Note: the PDK is modified. The flow below ran on ASAP7 with modified .lib files, in which the cells' delays, pin capacitances and power were randomly rescaled. The results are therefore not those of the original ASAP7. The other PDK files (.lef, .gds, wire RC) are unchanged.

## config.mk

```make
export PLATFORM = asap7
export DESIGN_NAME = bit_serializer
export DESIGN_NICKNAME = d
export VERILOG_FILES = /design/src/rtl/bit_serializer.sv
export SDC_FILE = /design/constraint.sdc
export NUM_CORES = 1
export LEC_CHECK = 0
export BUFFER_PORTS_ARGS = -buffer_cell BUFx2_ASAP7_75t_R
export CAP_MARGIN = 0
export CORE_MARGIN = 0.5
export CORE_UTILIZATION = 35
export CORNER = TC
export DETAILED_ROUTE_END_ITERATION = 8
export GPL_ROUTABILITY_DRIVEN = 1
export PLACE_DENSITY = 0.54
export SYNTH_ARGS = -nofsm -noshare
export SYNTH_HDL_FRONTEND = slang
export SYNTH_SLANG_ARGS = --single-unit
export TC_NLDM_LIB_FILES = /design/modified/asap7sc7p5t_AO_RVT_TT_nldm_211120.lib /design/modified/asap7sc7p5t_INVBUF_RVT_TT_nldm_220122.lib /design/modified/asap7sc7p5t_OA_RVT_TT_nldm_211120.lib /design/modified/asap7sc7p5t_SIMPLE_RVT_TT_nldm_211120.lib /design/modified/asap7sc7p5t_SEQ_RVT_TT_nldm_220123.lib
```

## constraint.sdc

```tcl
# times in ps, capacitances in fF
create_clock -name clk -period 590 [get_ports clk]
set_clock_uncertainty 15 [all_clocks]
set_input_delay 29.5 -clock clk [delete_from_list [all_inputs] [get_ports clk]]
set_output_delay 29.5 -clock clk [all_outputs]
set_load 2 [all_outputs]
```

## src/rtl/bit_serializer.sv

```systemverilog
// -----------------------------------------------------------------------------
// bit_serializer
//   Parallel-to-serial converter. A WIDTH-bit word offered on din/din_valid is
//   captured when din_ready is high and shifted out LSB first, one bit per
//   clock, on ser_out/ser_valid. After each word, GAP idle cycles can be
//   inserted. With GAP == 0, a new word may be accepted on the last-bit cycle
//   so consecutive words stream without a bubble.
//
// Parameters
//   WIDTH      bits per word (2..32)
//   GAP        idle cycles after each word (0..15)
//
// Ports
//   clk        rising-edge clock
//   rstn       asynchronous active-low reset
//   din        parallel word to transmit
//   din_valid  din holds a word offered for transmission
//   din_ready  block accepts din on this cycle
//   ser_out    serial data, LSB first (0 when ser_valid is low)
//   ser_valid  ser_out carries a data bit this cycle
//   busy       state is not IDLE
//   done       high during the last bit of a word
// -----------------------------------------------------------------------------
module bit_serializer #(
    parameter int unsigned WIDTH = 14,
    parameter int unsigned GAP   = 0
) (
    input  logic             clk,
    input  logic             rstn,
    input  logic [WIDTH-1:0] din,
    input  logic             din_valid,
    output logic             din_ready,
    output logic             ser_out,
    output logic             ser_valid,
    output logic             busy,
    output logic             done
);

    localparam int unsigned     CW       = $clog2(WIDTH);
    localparam logic [CW-1:0]   CNT_LAST = CW'(WIDTH - 1);
    localparam logic [3:0]      GAP_LAST = (GAP > 0) ? 4'(GAP - 1) : 4'd0;
    localparam logic            GAP_EN   = (GAP > 0) ? 1'b1 : 1'b0;

    typedef enum logic [1:0] {
        ST_IDLE  = 2'd0,
        ST_SHIFT = 2'd1,
        ST_GAP   = 2'd2
    } state_t;

    state_t           state_r;
    state_t           state_nxt_s;
    logic [CW-1:0]    cnt_r;
    logic [CW-1:0]    cnt_nxt_s;
    logic [3:0]       gap_cnt_r;
    logic [3:0]       gap_cnt_nxt_s;
    logic [WIDTH-1:0] shift_r;
    logic [WIDTH-1:0] shift_nxt_s;
    logic             ser_out_r;
    logic             ser_valid_r;
    logic             done_r;
    logic             last_bit_s;
    logic             din_ready_s;
    logic             accept_s;

    // Last-bit detection, handshake and accept qualification.
    always_comb begin
        last_bit_s  = (state_r == ST_SHIFT) && (cnt_r == CNT_LAST);
        // Back-to-back reload on the last bit is only possible without a gap.
        din_ready_s = (state_r == ST_IDLE) || (last_bit_s && !GAP_EN);
        accept_s    = din_valid && din_ready_s;
    end

    // Next-state, bit counter, gap counter and shift register update.
    always_comb begin
        state_nxt_s   = state_r;
        cnt_nxt_s     = cnt_r;
        gap_cnt_nxt_s = gap_cnt_r;
        shift_nxt_s   = shift_r;
        case (state_r)
            ST_IDLE: begin
                if (accept_s) begin
                    state_nxt_s = ST_SHIFT;
                    cnt_nxt_s   = {CW{1'b0}};
                    shift_nxt_s = din;
                end else begin
                    state_nxt_s = ST_IDLE;
                end
            end
            ST_SHIFT: begin
                if (!last_bit_s) begin
                    cnt_nxt_s   = cnt_r + {{(CW-1){1'b0}}, 1'b1};
                    shift_nxt_s = {1'b0, shift_r[WIDTH-1:1]};
                end else if (accept_s) begin
                    state_nxt_s = ST_SHIFT;
                    cnt_nxt_s   = {CW{1'b0}};
                    shift_nxt_s = din;
                end else if (GAP_EN) begin
                    state_nxt_s   = ST_GAP;
                    gap_cnt_nxt_s = 4'd0;
                end else begin
                    state_nxt_s = ST_IDLE;
                end
            end
            ST_GAP: begin
                if (gap_cnt_r == GAP_LAST) begin
                    state_nxt_s = ST_IDLE;
                end else begin
                    gap_cnt_nxt_s = gap_cnt_r + 4'd1;
                end
            end
            default: begin
                state_nxt_s   = ST_IDLE;
                cnt_nxt_s     = {CW{1'b0}};
                gap_cnt_nxt_s = 4'd0;
                shift_nxt_s   = {WIDTH{1'b0}};
            end
        endcase
    end

    // State, counters and shift register.
    always_ff @(posedge clk or negedge rstn) begin
        if (!rstn) begin
            state_r   <= ST_IDLE;
            cnt_r     <= {CW{1'b0}};
            gap_cnt_r <= 4'd0;
            shift_r   <= {WIDTH{1'b0}};
        end else begin
            state_r   <= state_nxt_s;
            cnt_r     <= cnt_nxt_s;
            gap_cnt_r <= gap_cnt_nxt_s;
            shift_r   <= shift_nxt_s;
        end
    end

    // Serial outputs registered from next-state values, so they always match
    // the registered state without any combinational path from din.
    always_ff @(posedge clk or negedge rstn) begin
        if (!rstn) begin
            ser_out_r   <= 1'b0;
            ser_valid_r <= 1'b0;
            done_r      <= 1'b0;
        end else begin
            ser_valid_r <= (state_nxt_s == ST_SHIFT);
            ser_out_r   <= (state_nxt_s == ST_SHIFT) && shift_nxt_s[0];
            done_r      <= (state_nxt_s == ST_SHIFT) && (cnt_nxt_s == CNT_LAST);
        end
    end

    assign din_ready = din_ready_s;
    assign ser_out   = ser_out_r;
    assign ser_valid = ser_valid_r;
    assign done      = done_r;
    assign busy      = (state_r != ST_IDLE);

endmodule
```

## asap7_excerpts/config.mk

```make
# Some lines of asap7/config.mk
# The design's config.mk overrides what is set with ?=.
export DONT_USE_CELLS          = *x1p*_ASAP7* *xp*_ASAP7*
export DONT_USE_CELLS          += SDF* ICG*
export IO_PLACER_H             ?= M4
export IO_PLACER_V             ?= M5
export MIN_ROUTING_LAYER       ?= M2
export MIN_CLK_ROUTING_LAYER   ?= M4
export MAX_ROUTING_LAYER       ?= M7
```

## asap7_excerpts/tech.lef

```lef
# Some lines of asap7/lef/asap7_tech_1x_201209.lef
LAYER M1
  TYPE ROUTING ;
  DIRECTION VERTICAL ;
  PITCH 0.036 ;
  WIDTH 0.018 ;
END M1
LAYER M2
  TYPE ROUTING ;
  DIRECTION HORIZONTAL ;
  WIDTH 0.018 ;
  PITCH 0.045 0.036 ;
END M2
LAYER M3
  TYPE ROUTING ;
  DIRECTION VERTICAL ;
  PITCH 0.036 ;
  WIDTH 0.018 ;
END M3
LAYER M4
  TYPE ROUTING ;
  DIRECTION HORIZONTAL ;
  PITCH 0.048 ;
  WIDTH 0.024 ;
END M4
LAYER M5
  TYPE ROUTING ;
  DIRECTION VERTICAL ;
  PITCH 0.048 ;
  WIDTH 0.024 ;
END M5
LAYER M6
  TYPE ROUTING ;
  DIRECTION HORIZONTAL ;
  PITCH 0.064 ;
  WIDTH 0.032 ;
END M6
LAYER M7
  TYPE ROUTING ;
  DIRECTION VERTICAL ;
  PITCH 0.064 ;
  WIDTH 0.032 ;
  TYPE ROUTING ;
  DIRECTION VERTICAL ;
END M7
# Some lines of asap7/lef/asap7sc7p5t_28_R_1x_220121a.lef
SITE asap7sc7p5t
  CLASS CORE ;
  SIZE 0.054 BY 0.270 ;
END asap7sc7p5t
```

## asap7_excerpts/setRC.tcl

```tcl
# Some lines of asap7/setRC.tcl
# Resistance in kohm and capacitance in fF, per um of wire. Final timing uses extracted values instead.
set_layer_rc -layer M2 -resistance 4.62311E-02 -capacitance 1.84542E-01
set_layer_rc -layer M3 -resistance 3.63251E-02 -capacitance 1.53955E-01
set_layer_rc -layer M4 -resistance 2.03083E-02 -capacitance 1.89434E-01
set_layer_rc -layer M5 -resistance 1.93005E-02 -capacitance 1.71593E-01
set_layer_rc -layer M6 -resistance 1.18619E-02 -capacitance 1.76146E-01
set_layer_rc -layer M7 -resistance 1.25311E-02 -capacitance 1.47030E-01
set_wire_rc -signal -resistance 3.23151E-02 -capacitance 1.73323E-01
set_wire_rc -clock -resistance 5.13971E-02 -capacitance 1.44549E-01
```

## asap7_excerpts/modified/cells.lib

```liberty
/* modified .lib (not the original values) */
/* An excerpt, not the whole library; the values are the modified ones that the flow read. It holds,
   for a selection of cell families, the type with the most total area after synthesis. It also
   covers part of the worst setup path after synthesis. Delay tables are given for some arcs of that
   path, cut to the rows and columns near its slews and loads. Where several tables fit an arc's
   edges, the slowest sets its delay; tables that set no delay on this path are left out. The other
   tables are samples, cut to their first index points. All files have the units and conditions of
   the first. Other cells, attributes and tables are omitted. */
/* /design/modified/asap7sc7p5t_AO_RVT_TT_nldm_211120.lib (modified) */
library (asap7sc7p5t_AO_RVT_TT_nldm_211120) {
  delay_model : table_lookup;
  capacitive_load_unit (1,ff);
  leakage_power_unit : "1pW";
  time_unit : "1ps";
  voltage_unit : "1V";
  nom_voltage : 0.7;
  lu_table_template (delay_template_7x7_x1) {
    variable_1 : input_net_transition;
    variable_2 : total_output_net_capacitance;
  }
  power_lut_template (power_template_7x7_x1) {
    variable_1 : input_transition_time;
    variable_2 : total_output_net_capacitance;
  }
  cell (AO21x1_ASAP7_75t_R) {
    area : 0.08748;
    leakage_power () {
      value : 70.3731;
    }
    pin (Y) {
      direction : output;
      function : "(A1 * A2) + (B)";
      max_capacitance : 46.08;
      internal_power () {
        related_pin : "B";
        when : "(!A1 * !A2)";
        rise_power (power_template_7x7_x1) {
          index_1 ("5, 10, 20");
          index_2 ("0.72, 1.44, 2.88");
          values ( \
            "0.0778254, 0.080947, 0.0835026", \
            "0.0746222, 0.0775675, 0.0802171", \
            "0.0714837, 0.073966, 0.0773095" \
          );
        }
      }
    }
    pin (A1) {
      direction : input;
      capacitance : 0.644989;
    }
    pin (A2) {
      direction : input;
      capacitance : 0.661223;
    }
    pin (B) {
      direction : input;
      capacitance : 0.662055;
    }
  }
  cell (AO22x1_ASAP7_75t_R) {
    area : 0.13122;
    pin (Y) {
      direction : output;
      function : "(A1 * A2) + (B1 * B2)";
      max_capacitance : 46.08;
      timing () {
        related_pin : "A2";
        timing_sense : positive_unate;
        timing_type : combinational;
        when : "(A1 * !B1 * B2)";
        cell_rise (delay_template_7x7_x1) {
          index_1 ("20, 40, 80");
          index_2 ("0.72, 1.44");
          values ( \
            "43.299, 49.2683", \
            "52.473, 58.5275", \
            "65.0861, 71.2972" \
          );
        }
      }
    }
    pin (A1) {
      direction : input;
      capacitance : 0.433012;
    }
    pin (A2) {
      direction : input;
      capacitance : 0.473948;
    }
    pin (B1) {
      direction : input;
      capacitance : 0.460441;
    }
    pin (B2) {
      direction : input;
      capacitance : 0.491193;
    }
  }
}
/* /design/modified/asap7sc7p5t_INVBUF_RVT_TT_nldm_220122.lib (modified) */
library (asap7sc7p5t_INVBUF_RVT_TT_nldm_211120) {
  lu_table_template (delay_template_7x7_x1) {
    variable_1 : input_net_transition;
    variable_2 : total_output_net_capacitance;
  }
  cell (BUFx2_ASAP7_75t_R) {
    area : 0.0729;
    leakage_power () {
      value : 65.4845;
    }
    pin (Y) {
      direction : output;
      function : "A";
      max_capacitance : 92.16;
      timing () {
        related_pin : "A";
        timing_sense : positive_unate;
        timing_type : combinational;
        cell_rise (delay_template_7x7_x1) {
          index_1 ("5, 10");
          index_2 ("1.44, 2.88, 5.76");
          values ( \
            "19.1958, 22.9541, 29.7265", \
            "21.2108, 24.8901, 31.7866" \
          );
        }
      }
    }
    pin (A) {
      direction : input;
      capacitance : 0.619764;
    }
  }
  cell (INVx1_ASAP7_75t_R) {
    area : 0.04374;
    leakage_power () {
      value : 21.4867;
    }
    pin (Y) {
      direction : output;
      function : "!A";
      max_capacitance : 46.08;
    }
    pin (A) {
      direction : input;
      capacitance : 0.929892;
    }
  }
  cell (INVx5_ASAP7_75t_R) {
    area : 0.10206;
    pin (Y) {
      direction : output;
      function : "!A";
      max_capacitance : 184.32;
      timing () {
        related_pin : "A";
        timing_sense : negative_unate;
        timing_type : combinational;
        cell_fall (delay_template_7x7_x1) {
          index_1 ("40, 80, 160");
          index_2 ("2.88, 5.76, 11.52");
          values ( \
            "20.8744, 28.1137, 39.1005", \
            "26.9643, 36.9147, 52.1045", \
            "34.6657, 48.4879, 69.1973" \
          );
        }
      }
    }
    pin (A) {
      direction : input;
      capacitance : 4.36124;
    }
  }
}
/* /design/modified/asap7sc7p5t_OA_RVT_TT_nldm_211120.lib (modified) */
library (asap7sc7p5t_OA_RVT_TT_nldm_211120) {
  lu_table_template (delay_template_7x7_x1) {
    variable_1 : input_net_transition;
    variable_2 : total_output_net_capacitance;
  }
  power_lut_template (power_template_7x7_x1) {
    variable_1 : input_transition_time;
    variable_2 : total_output_net_capacitance;
  }
  cell (OA21x2_ASAP7_75t_R) {
    area : 0.10206;
    pin (Y) {
      direction : output;
      function : "(A1 * B) + (A2 * B)";
      max_capacitance : 92.16;
      timing () {
        related_pin : "B";
        timing_sense : positive_unate;
        timing_type : combinational;
        when : "(A1 * !A2)";
        cell_rise (delay_template_7x7_x1) {
          index_1 ("10, 20, 40");
          index_2 ("1.44, 2.88, 5.76");
          values ( \
            "41.069, 47.6491, 59.0926", \
            "45.166, 51.7355, 63.1582", \
            "52.4384, 59.0877, 70.6105" \
          );
        }
      }
    }
    pin (A1) {
      direction : input;
      capacitance : 0.571325;
    }
    pin (A2) {
      direction : input;
      capacitance : 0.602438;
    }
    pin (B) {
      direction : input;
      capacitance : 0.589834;
    }
  }
  cell (OA31x2_ASAP7_75t_R) {
    area : 0.2187;
    pin (Y) {
      direction : output;
      function : "(A1 * B1) + (A2 * B1) + (A3 * B1)";
      max_capacitance : 92.16;
      timing () {
        related_pin : "B1";
        timing_sense : positive_unate;
        timing_type : combinational;
        when : "(A1 * !A2 * !A3)";
        cell_fall (delay_template_7x7_x1) {
          index_1 ("40, 80");
          index_2 ("5.76, 11.52");
          values ( \
            "89.2775, 108.273", \
            "112.028, 131.653" \
          );
        }
      }
    }
    pin (A1) {
      direction : input;
      capacitance : 0.908209;
    }
    pin (A2) {
      direction : input;
      capacitance : 0.912907;
    }
    pin (A3) {
      direction : input;
      capacitance : 1.09555;
    }
    pin (B1) {
      direction : input;
      capacitance : 0.516854;
    }
  }
  cell (OAI21x1_ASAP7_75t_R) {
    area : 0.11664;
    leakage_power () {
      value : 64.4391;
    }
    pin (Y) {
      direction : output;
      function : "(!A1 * !A2) + (!B)";
      max_capacitance : 46.08;
      internal_power () {
        related_pin : "B";
        when : "(!A1 * A2)";
        rise_power (power_template_7x7_x1) {
          index_1 ("5, 10");
          index_2 ("0.72, 1.44, 2.88");
          values ( \
            "0.248212, 0.250878, 0.255161", \
            "0.240982, 0.24581, 0.247565" \
          );
        }
      }
    }
    pin (A1) {
      direction : input;
      capacitance : 1.14577;
    }
    pin (A2) {
      direction : input;
      capacitance : 0.981072;
    }
    pin (B) {
      direction : input;
      capacitance : 1.28821;
    }
  }
}
/* /design/modified/asap7sc7p5t_SIMPLE_RVT_TT_nldm_211120.lib (modified) */
library (asap7sc7p5t_SIMPLE_RVT_TT_nldm_211120) {
  lu_table_template (delay_template_7x7_x1) {
    variable_1 : input_net_transition;
    variable_2 : total_output_net_capacitance;
  }
  cell (AND2x2_ASAP7_75t_R) {
    area : 0.08748;
    leakage_power () {
      value : 95.863;
    }
    pin (Y) {
      direction : output;
      function : "(A * B)";
      max_capacitance : 92.16;
      timing () {
        related_pin : "A";
        timing_sense : positive_unate;
        timing_type : combinational;
        cell_rise (delay_template_7x7_x1) {
          index_1 ("5, 10");
          index_2 ("1.44, 2.88, 5.76");
          values ( \
            "24.9194, 29.5145, 37.4981", \
            "26.4728, 31.054, 39.0684" \
          );
        }
      }
    }
    pin (A) {
      direction : input;
      capacitance : 0.497826;
    }
    pin (B) {
      direction : input;
      capacitance : 0.542112;
    }
  }
  cell (NAND2x1_ASAP7_75t_R) {
    area : 0.08748;
    leakage_power () {
      value : 47.4425;
    }
    pin (Y) {
      direction : output;
      function : "(!A) + (!B)";
      max_capacitance : 46.08;
      timing () {
        related_pin : "A";
        timing_sense : negative_unate;
        timing_type : combinational;
        cell_rise (delay_template_7x7_x1) {
          index_1 ("5, 10");
          index_2 ("0.72, 1.44");
          values ( \
            "16.292, 20.9458", \
            "18.9852, 23.7918" \
          );
        }
      }
    }
    pin (A) {
      direction : input;
      capacitance : 1.27734;
    }
    pin (B) {
      direction : input;
      capacitance : 1.27753;
    }
  }
  cell (NOR2x1_ASAP7_75t_R) {
    area : 0.08748;
    leakage_power () {
      value : 41.0314;
    }
    pin (Y) {
      direction : output;
      function : "(!A * !B)";
      max_capacitance : 46.08;
      timing () {
        related_pin : "A";
        timing_sense : negative_unate;
        timing_type : combinational;
        cell_rise (delay_template_7x7_x1) {
          index_1 ("40, 80");
          index_2 ("1.44, 2.88, 5.76");
          values ( \
            "34.2166, 45.4025, 64.9136", \
            "43.1479, 57.2169, 80.2731" \
          );
        }
      }
    }
    pin (A) {
      direction : input;
      capacitance : 1.52207;
    }
    pin (B) {
      direction : input;
      capacitance : 1.54611;
    }
  }
  cell (OR2x2_ASAP7_75t_R) {
    area : 0.08748;
    leakage_power () {
      value : 126.156;
    }
    pin (Y) {
      direction : output;
      function : "(A) + (B)";
      max_capacitance : 92.16;
      timing () {
        related_pin : "A";
        timing_sense : positive_unate;
        timing_type : combinational;
        cell_rise (delay_template_7x7_x1) {
          index_1 ("5, 10, 20");
          index_2 ("1.44, 2.88, 5.76");
          values ( \
            "19.8115, 23.424, 29.8863", \
            "21.7005, 25.3301, 31.7953", \
            "25.3062, 28.8889, 35.3515" \
          );
        }
      }
    }
    pin (A) {
      direction : input;
      capacitance : 0.532053;
    }
    pin (B) {
      direction : input;
      capacitance : 0.546802;
    }
  }
  cell (TIEHIx1_ASAP7_75t_R) {
    area : 0.04374;
    leakage_power () {
      value : 0.464721;
    }
    pin (H) {
      direction : output;
      function : "1";
    }
  }
  cell (XOR2x2_ASAP7_75t_R) {
    area : 0.16038;
    leakage_power () {
      value : 145.97;
    }
    pin (Y) {
      direction : output;
      function : "(A * !B) + (!A * B)";
      max_capacitance : 92.16;
      timing () {
        related_pin : "A";
        timing_sense : positive_unate;
        timing_type : combinational;
        when : "!B";
        cell_rise (delay_template_7x7_x1) {
          index_1 ("5, 10, 20");
          index_2 ("1.44, 2.88");
          values ( \
            "23.0693, 26.9818", \
            "24.2774, 28.1872", \
            "26.5175, 30.409" \
          );
        }
      }
    }
    pin (A) {
      direction : input;
      capacitance : 1.23392;
    }
    pin (B) {
      direction : input;
      capacitance : 1.30252;
    }
  }
}
/* /design/modified/asap7sc7p5t_SEQ_RVT_TT_nldm_220123.lib (modified) */
library (asap7sc7p5t_SEQ_RVT_TT_nldm_220123) {
  lu_table_template (delay_template_7x7) {
    variable_1 : input_net_transition;
    variable_2 : total_output_net_capacitance;
  }
  power_lut_template (passive_power_template_7x1) {
    variable_1 : input_transition_time;
  }
  cell (DFFASRHQNx1_ASAP7_75t_R) {
    area : 0.37908;
    leakage_power () {
      value : 126.964;
    }
    pin (QN) {
      direction : output;
      function : "IQN";
      max_capacitance : 46.08;
      timing () {
        related_pin : "CLK";
        timing_sense : non_unate;
        timing_type : rising_edge;
        cell_rise (delay_template_7x7) {
          index_1 ("5, 10");
          index_2 ("5.76, 11.52");
          values ( \
            "126.574, 165.419", \
            "129.341, 168.187" \
          );
        }
      }
    }
    pin (CLK) {
      direction : input;
      capacitance : 0.490673;
      internal_power () {
        when : "(!D * !RESETN * !SETN * !QN)";
        rise_power (passive_power_template_7x1) {
          index_1 ("5, 10, 20");
          values ( \
            "0.304396, 0.301083, 0.29552" \
          );
        }
      }
    }
    pin (D) {
      direction : input;
      capacitance : 0.59538;
    }
    pin (RESETN) {
      direction : input;
      capacitance : 0.784177;
    }
    pin (SETN) {
      direction : input;
      capacitance : 1.14422;
    }
    ff (IQN,IQNN) {
      clear : "!SETN";
      clocked_on : "CLK";
      next_state : "!D";
      preset : "!RESETN";
    }
  }
}
```

# results with the modified .lib
* Use of the excerpt's cells after synthesis *
cells by type
  cell              number  area of all instances (µm²)
  DFFASRHQNx1       25      9.477
  AO21x1            27      2.362
  OAI21x1           11      1.283
  OA21x2            8       0.816
  AND2x2            9       0.787
  AO22x1            6       0.787
  NAND2x1           9       0.787
  INVx1             15      0.656
  BUFx2             7       0.510
  NOR2x1            4       0.350
  OA31x2            1       0.219
  OR2x2             2       0.175
  XOR2x2            1       0.160
  INVx5             1       0.102
  TIEHIx1           1       0.044
  other types (19)  37      4.461
  total             164     22.978

* Worst setup path after synthesis, arc by arc *
Ideal clock, no wire load.

start of the path
  path type = flip-flop to flip-flop
  clock arrival at the launching flip-flop = 0.0 ps

arc by arc
  cell         arc        edges         slew at the input (ps)  fanout  load capacitance (fF)  arc delay (ps)  output arrival (ps)
  DFFASRHQNx1  CLK -> QN  rise -> rise  0.0                     5       7.54                   135.8           135.8
  INVx5        A -> Y     rise -> fall  124.6                   9       7.86                   50.0            185.8
  OA31x2       B1 -> Y    fall -> fall  60.8                    8       6.13                   102.4           288.2
  NOR2x1       A -> Y     fall -> rise  53.0                    5       2.54                   46.4            334.6
  AO22x1       A2 -> Y    rise -> rise  55.2                    1       0.59                   56.2            390.7
  OA21x2       B -> Y     rise -> rise  21.0                    1       0.60                   41.7            432.4

end of the path
  arrival time = 432.4 ps
  required time = 535.8 ps
  setup slack = 103.4 ps

# results with the modified .lib
==> results.md <==
- Max-slew headroom at the worst pin: 59.3%
- Detailed-router iteration count before antenna repair: 4
- Share of layout cells above drive strength 1: 34.2%
- Proportion of synthesized chip area in sequential cells: 41.2%
- Grt total ovfl: 0
- Kind of cell adding the most delay to the critical path: compound AO/OA/AOI/OAI gates
- Maximum clock frequency: 1.92 GHz
- Worst-Margin Slew: 130 ps
- Count of warnings emitted by yosys: 1
- Cell accounting for the most synthesized area: DFFASRHQNx1_ASAP7_75t_R
- Req. time, crit path: 611 ps
- Number of ports placed on the die boundary: 22
- Non-filler instance count after layout: 277
- CTS tree: built
- Post-route total power: 0.000178 W
- Layout Area Growth over Synthesis: 21.7%
- Maximum root-to-sink buffer count: 2
- Wire length of the first global-routing pass: 721 um
- Post-synthesis instance total: 164
- Critical path startpoint category: flip-flop
- Clock root cell: BUFx2_ASAP7_75t_R
- Routability congestion estimate from global placement: 0.508
- Core box area: 63.0 um2
- Antenna Cells: 0
- P per Cell Area: 6370 nW/um2
- Post-CTS setup buffer count: 0
- Number of buffers and inverters on the critical path: 2
- Type of the worst min-delay path: in -> reg
- CTS clock-pin slew for the worst setup and hold paths: 56 ps
- Sort of element at the end of the critical path: flip-flop
- Cell Chain, Critical Path: INVx2 -> OA31x2 -> BUFx3 -> AO21x1 -> AO22x1 -> OA21x2
- Wire length the detailed router placed on M2: 183 um
- Maximum number of pins on one net before global-route repair: 26
- Mean cell area of the mapped netlist: 0.140 um2
- Post-route ant nets: 0
- Max layer used: M5
- Final core utilization: 44.4%
- Count of endpoints failing hold in the final timing report: 0
- Synthesized cell area: 23.0 um2
- Effective utilization at floorplan: 36.5%
- Maximum net fanout on the critical path: 12
- Clock latency reported for the late side of the worst-skew pair: 60 ps
- Wire length per cell: 1.60 um
- RSZ-0062 raised after global routing: no
- Critical Path Slowest Stage Cell: DFFASRHQNx1_ASAP7_75t_R
- Time the final worst path needs with I/O delays and setup: 520 ps
- Max VDD drop: 1.09 mV
- CTS Sinks: 25
- Count of port buffers added during placement: 21
- Number of register bits inferred by synthesis: 25
- DR WL M3: 220 um
- Total routing usage reported by global routing: 7.08%
- Max-slew violation total from the final report: 0
- Routed vias/inst: 6.29
- Final HPWL DP: 320 um
- Post-synth cell types: 34
- Number of vias after detailed routing: 1741
- Cell row count: 29
- Share of the synthesized area in the top cell type: 41.2%
- Number of global-route vias before repair: 1635
- Worst endpoint data arrival time: 541 ps
- Setup Total Neg Slack: 0 ps
- Number of buffers added by the clock tree synthesis step: 3
- Chip Width: 9.10 um
- Run status: completed
- Largest stage delay on the critical path: 151 ps
- Die Height: 9.10 um
- Net count, final: 237
- Placed Instances: 263
- Final setup violation count: 0
- H-tree lvl count: 1
- Sum of M4 wire segment lengths after detailed routing: 31 um
- Remaining routing DRC violations: 0
- Worst hold margin: 8.65 ps
- Die area: 82.8 um2
- Count of routing violations after the opening detailed-route iteration: 45
- Total wire length: 444 um
- Final period utilization: 88.1%
- Leading post-synthesis cells by cell area: DFFASRHQNx1_ASAP7_75t_R 41%, AO21x1_ASAP7_75t_R 10%, OAI21x1_ASAP7_75t_R 5.6%
- Maximum capacitance violations: 0
- Kind of critical path: reg -> reg
- Leakage power: 10.4 nW
-- power breakdown --
group | internal [W] | total (W) | switching, W | leakage (nW)
Sequential | 0.0000604 | 0.0000764 | 0.0000160 | 1.68
Combinational | 0.0000361 | 0.0000799 | 0.0000438 | 8.64
Clock | 0.00000462 | 0.0000220 | 0.0000173 | 0.130
-- cells in the mapped netlist --
| master | number |
|---|---|
| AO22x1_ASAP7_75t_R | 6 |
| XOR2x2_ASAP7_75t_R | 1 |
| AND3x1_ASAP7_75t_R | 4 |
| OAI21x1_ASAP7_75t_R | 11 |
| NAND2x2_ASAP7_75t_R | 1 |
| NOR2x1_ASAP7_75t_R | 4 |
| AOI221x1_ASAP7_75t_R | 1 |
| BUFx3_ASAP7_75t_R | 3 |
| OA211x2_ASAP7_75t_R | 5 |
| OR2x2_ASAP7_75t_R | 2 |
| OA21x2_ASAP7_75t_R | 8 |
| OA22x2_ASAP7_75t_R | 1 |
| OA31x2_ASAP7_75t_R | 1 |
| AO31x2_ASAP7_75t_R | 1 |
| TIEHIx1_ASAP7_75t_R | 1 |
| AND2x2_ASAP7_75t_R | 9 |
| INVx1_ASAP7_75t_R | 15 |
| DFFASRHQNx1_ASAP7_75t_R | 25 |
| OR3x1_ASAP7_75t_R | 2 |
| INVx5_ASAP7_75t_R | 1 |
| INVx2_ASAP7_75t_R | 2 |
| AOI21x1_ASAP7_75t_R | 1 |
| AO21x1_ASAP7_75t_R | 27 |
| BUFx6f_ASAP7_75t_R | 1 |
| OR5x1_ASAP7_75t_R | 1 |
| OR4x1_ASAP7_75t_R | 1 |
| NOR2x2_ASAP7_75t_R | 1 |
| NAND2x1_ASAP7_75t_R | 9 |
| BUFx2_ASAP7_75t_R | 7 |
| AND4x1_ASAP7_75t_R | 1 |
| AND5x1_ASAP7_75t_R | 1 |
| AO32x1_ASAP7_75t_R | 2 |
| AO221x1_ASAP7_75t_R | 1 |
| OAI22x1_ASAP7_75t_R | 7 |
-- registers in the layout (all words and copies together), names as in the netlist --
register,flops
shift_r,13
cnt_r,4
gap_cnt_r,4
state_r,2
done,1
ser_out,1
-- worst paths after layout --
kind / start / to / slack, ps / cells after the start
max: cnt_r[1]$_DFF_PN0_ / shift_r[5]$_DFFE_PN0N_ / 70 / 6
min: din[1] / shift_r[1]$_DFFE_PN0N_ / 9 / 4
max reg2reg: cnt_r[1]$_DFF_PN0_ / shift_r[5]$_DFFE_PN0N_ / 70 / 6
min reg2reg: shift_r[9]$_DFFE_PN0N_ / shift_r[9]$_DFFE_PN0N_ / 91 / 1
max in group asynchronous: rstn / cnt_r[0]$_DFF_PN0_ / 505 / 5
min in group asynchronous: rstn / shift_r[7]$_DFFE_PN0N_ / 12 / 5
-- final cells by class --
cell class / instances / area [um2]
clock inverter: 1 / 0.0729
tie: 25 / 1.09
fill: 334 / 35.0
timing repair buffer: 38 / 2.87
inverter: 18 / 0.875
multi-input combinational: 109 / 11.7
clock buffer: 3 / 0.219
sequential: 25 / 9.48
tap: 58 / 1.69
-- worst register-to-register path, stage by stage, from the launching register on --
cell and delay [ps]:
DFFASRHQNx1_ASAP7_75t_R 151, INVx2_ASAP7_75t_R 61, OA31x2_ASAP7_75t_R 103, BUFx3_ASAP7_75t_R 47
AO21x1_ASAP7_75t_R 37, AO22x1_ASAP7_75t_R 40, OA21x2_ASAP7_75t_R 43
-- cells in the final DEF, fill, tap and decap left out, types with 2 or more instances in the layout --
cell type,instances
DFFASRHQNx1_ASAP7_75t_R,25
TIEHIx1_ASAP7_75t_R,25
NAND2x1_ASAP7_75t_R,9
OA211x2_ASAP7_75t_R,5
INVx1_ASAP7_75t_R,15
AND2x2_ASAP7_75t_R,9
AO22x1_ASAP7_75t_R,6
BUFx3_ASAP7_75t_R,7
OR2x2_ASAP7_75t_R,2
INVx2_ASAP7_75t_R,2
AO32x1_ASAP7_75t_R,2
OA21x2_ASAP7_75t_R,8
OR3x1_ASAP7_75t_R,2
NOR2x1_ASAP7_75t_R,4
AO21x1_ASAP7_75t_R,27
OAI21x1_ASAP7_75t_R,11
AND3x1_ASAP7_75t_R,4
OAI22x1_ASAP7_75t_R,7
BUFx2_ASAP7_75t_R,34
-- timing repair --
item	4_1_cts	5_1_grt
endpoints found under the setup margin	0	0
hold endpoints to repair	31	0
hold buffers	10	0
resized for setup	0	0
-- metal layers --
metal	GRT usage (%)	vias to the layer above
M6	0	0
M4	1.18	15
M2	17.5	970
M3	14.1	93
M7	0	-
M1	-	663
M5	1.55	0
-- through the flow --
| stage | instance area, um2 | setup WS (ps) |
|---|---|---|
| 2_1_floorplan | 24.0 | 103 |
| 3_3_place_gp | 26.9 | 86.6 |
| 3_5_place_dp | 26.9 | 80.3 |
| 4_1_cts | 28.0 | 71.7 |
| 5_1_grt | 28.0 | 58.0 |
| 6_report | 28.0 | 70.0 |
-- logic make-up after synthesis --
logic type,Yosys count,share of synthesized area [%]
other cells,1,0.190
buf+inv,29,7.80
simple gates,36,14.6
flops,25,41.2
xor+xnor,1,0.698
compound gates,72,35.5
Power figures use the tool's default switching activity.
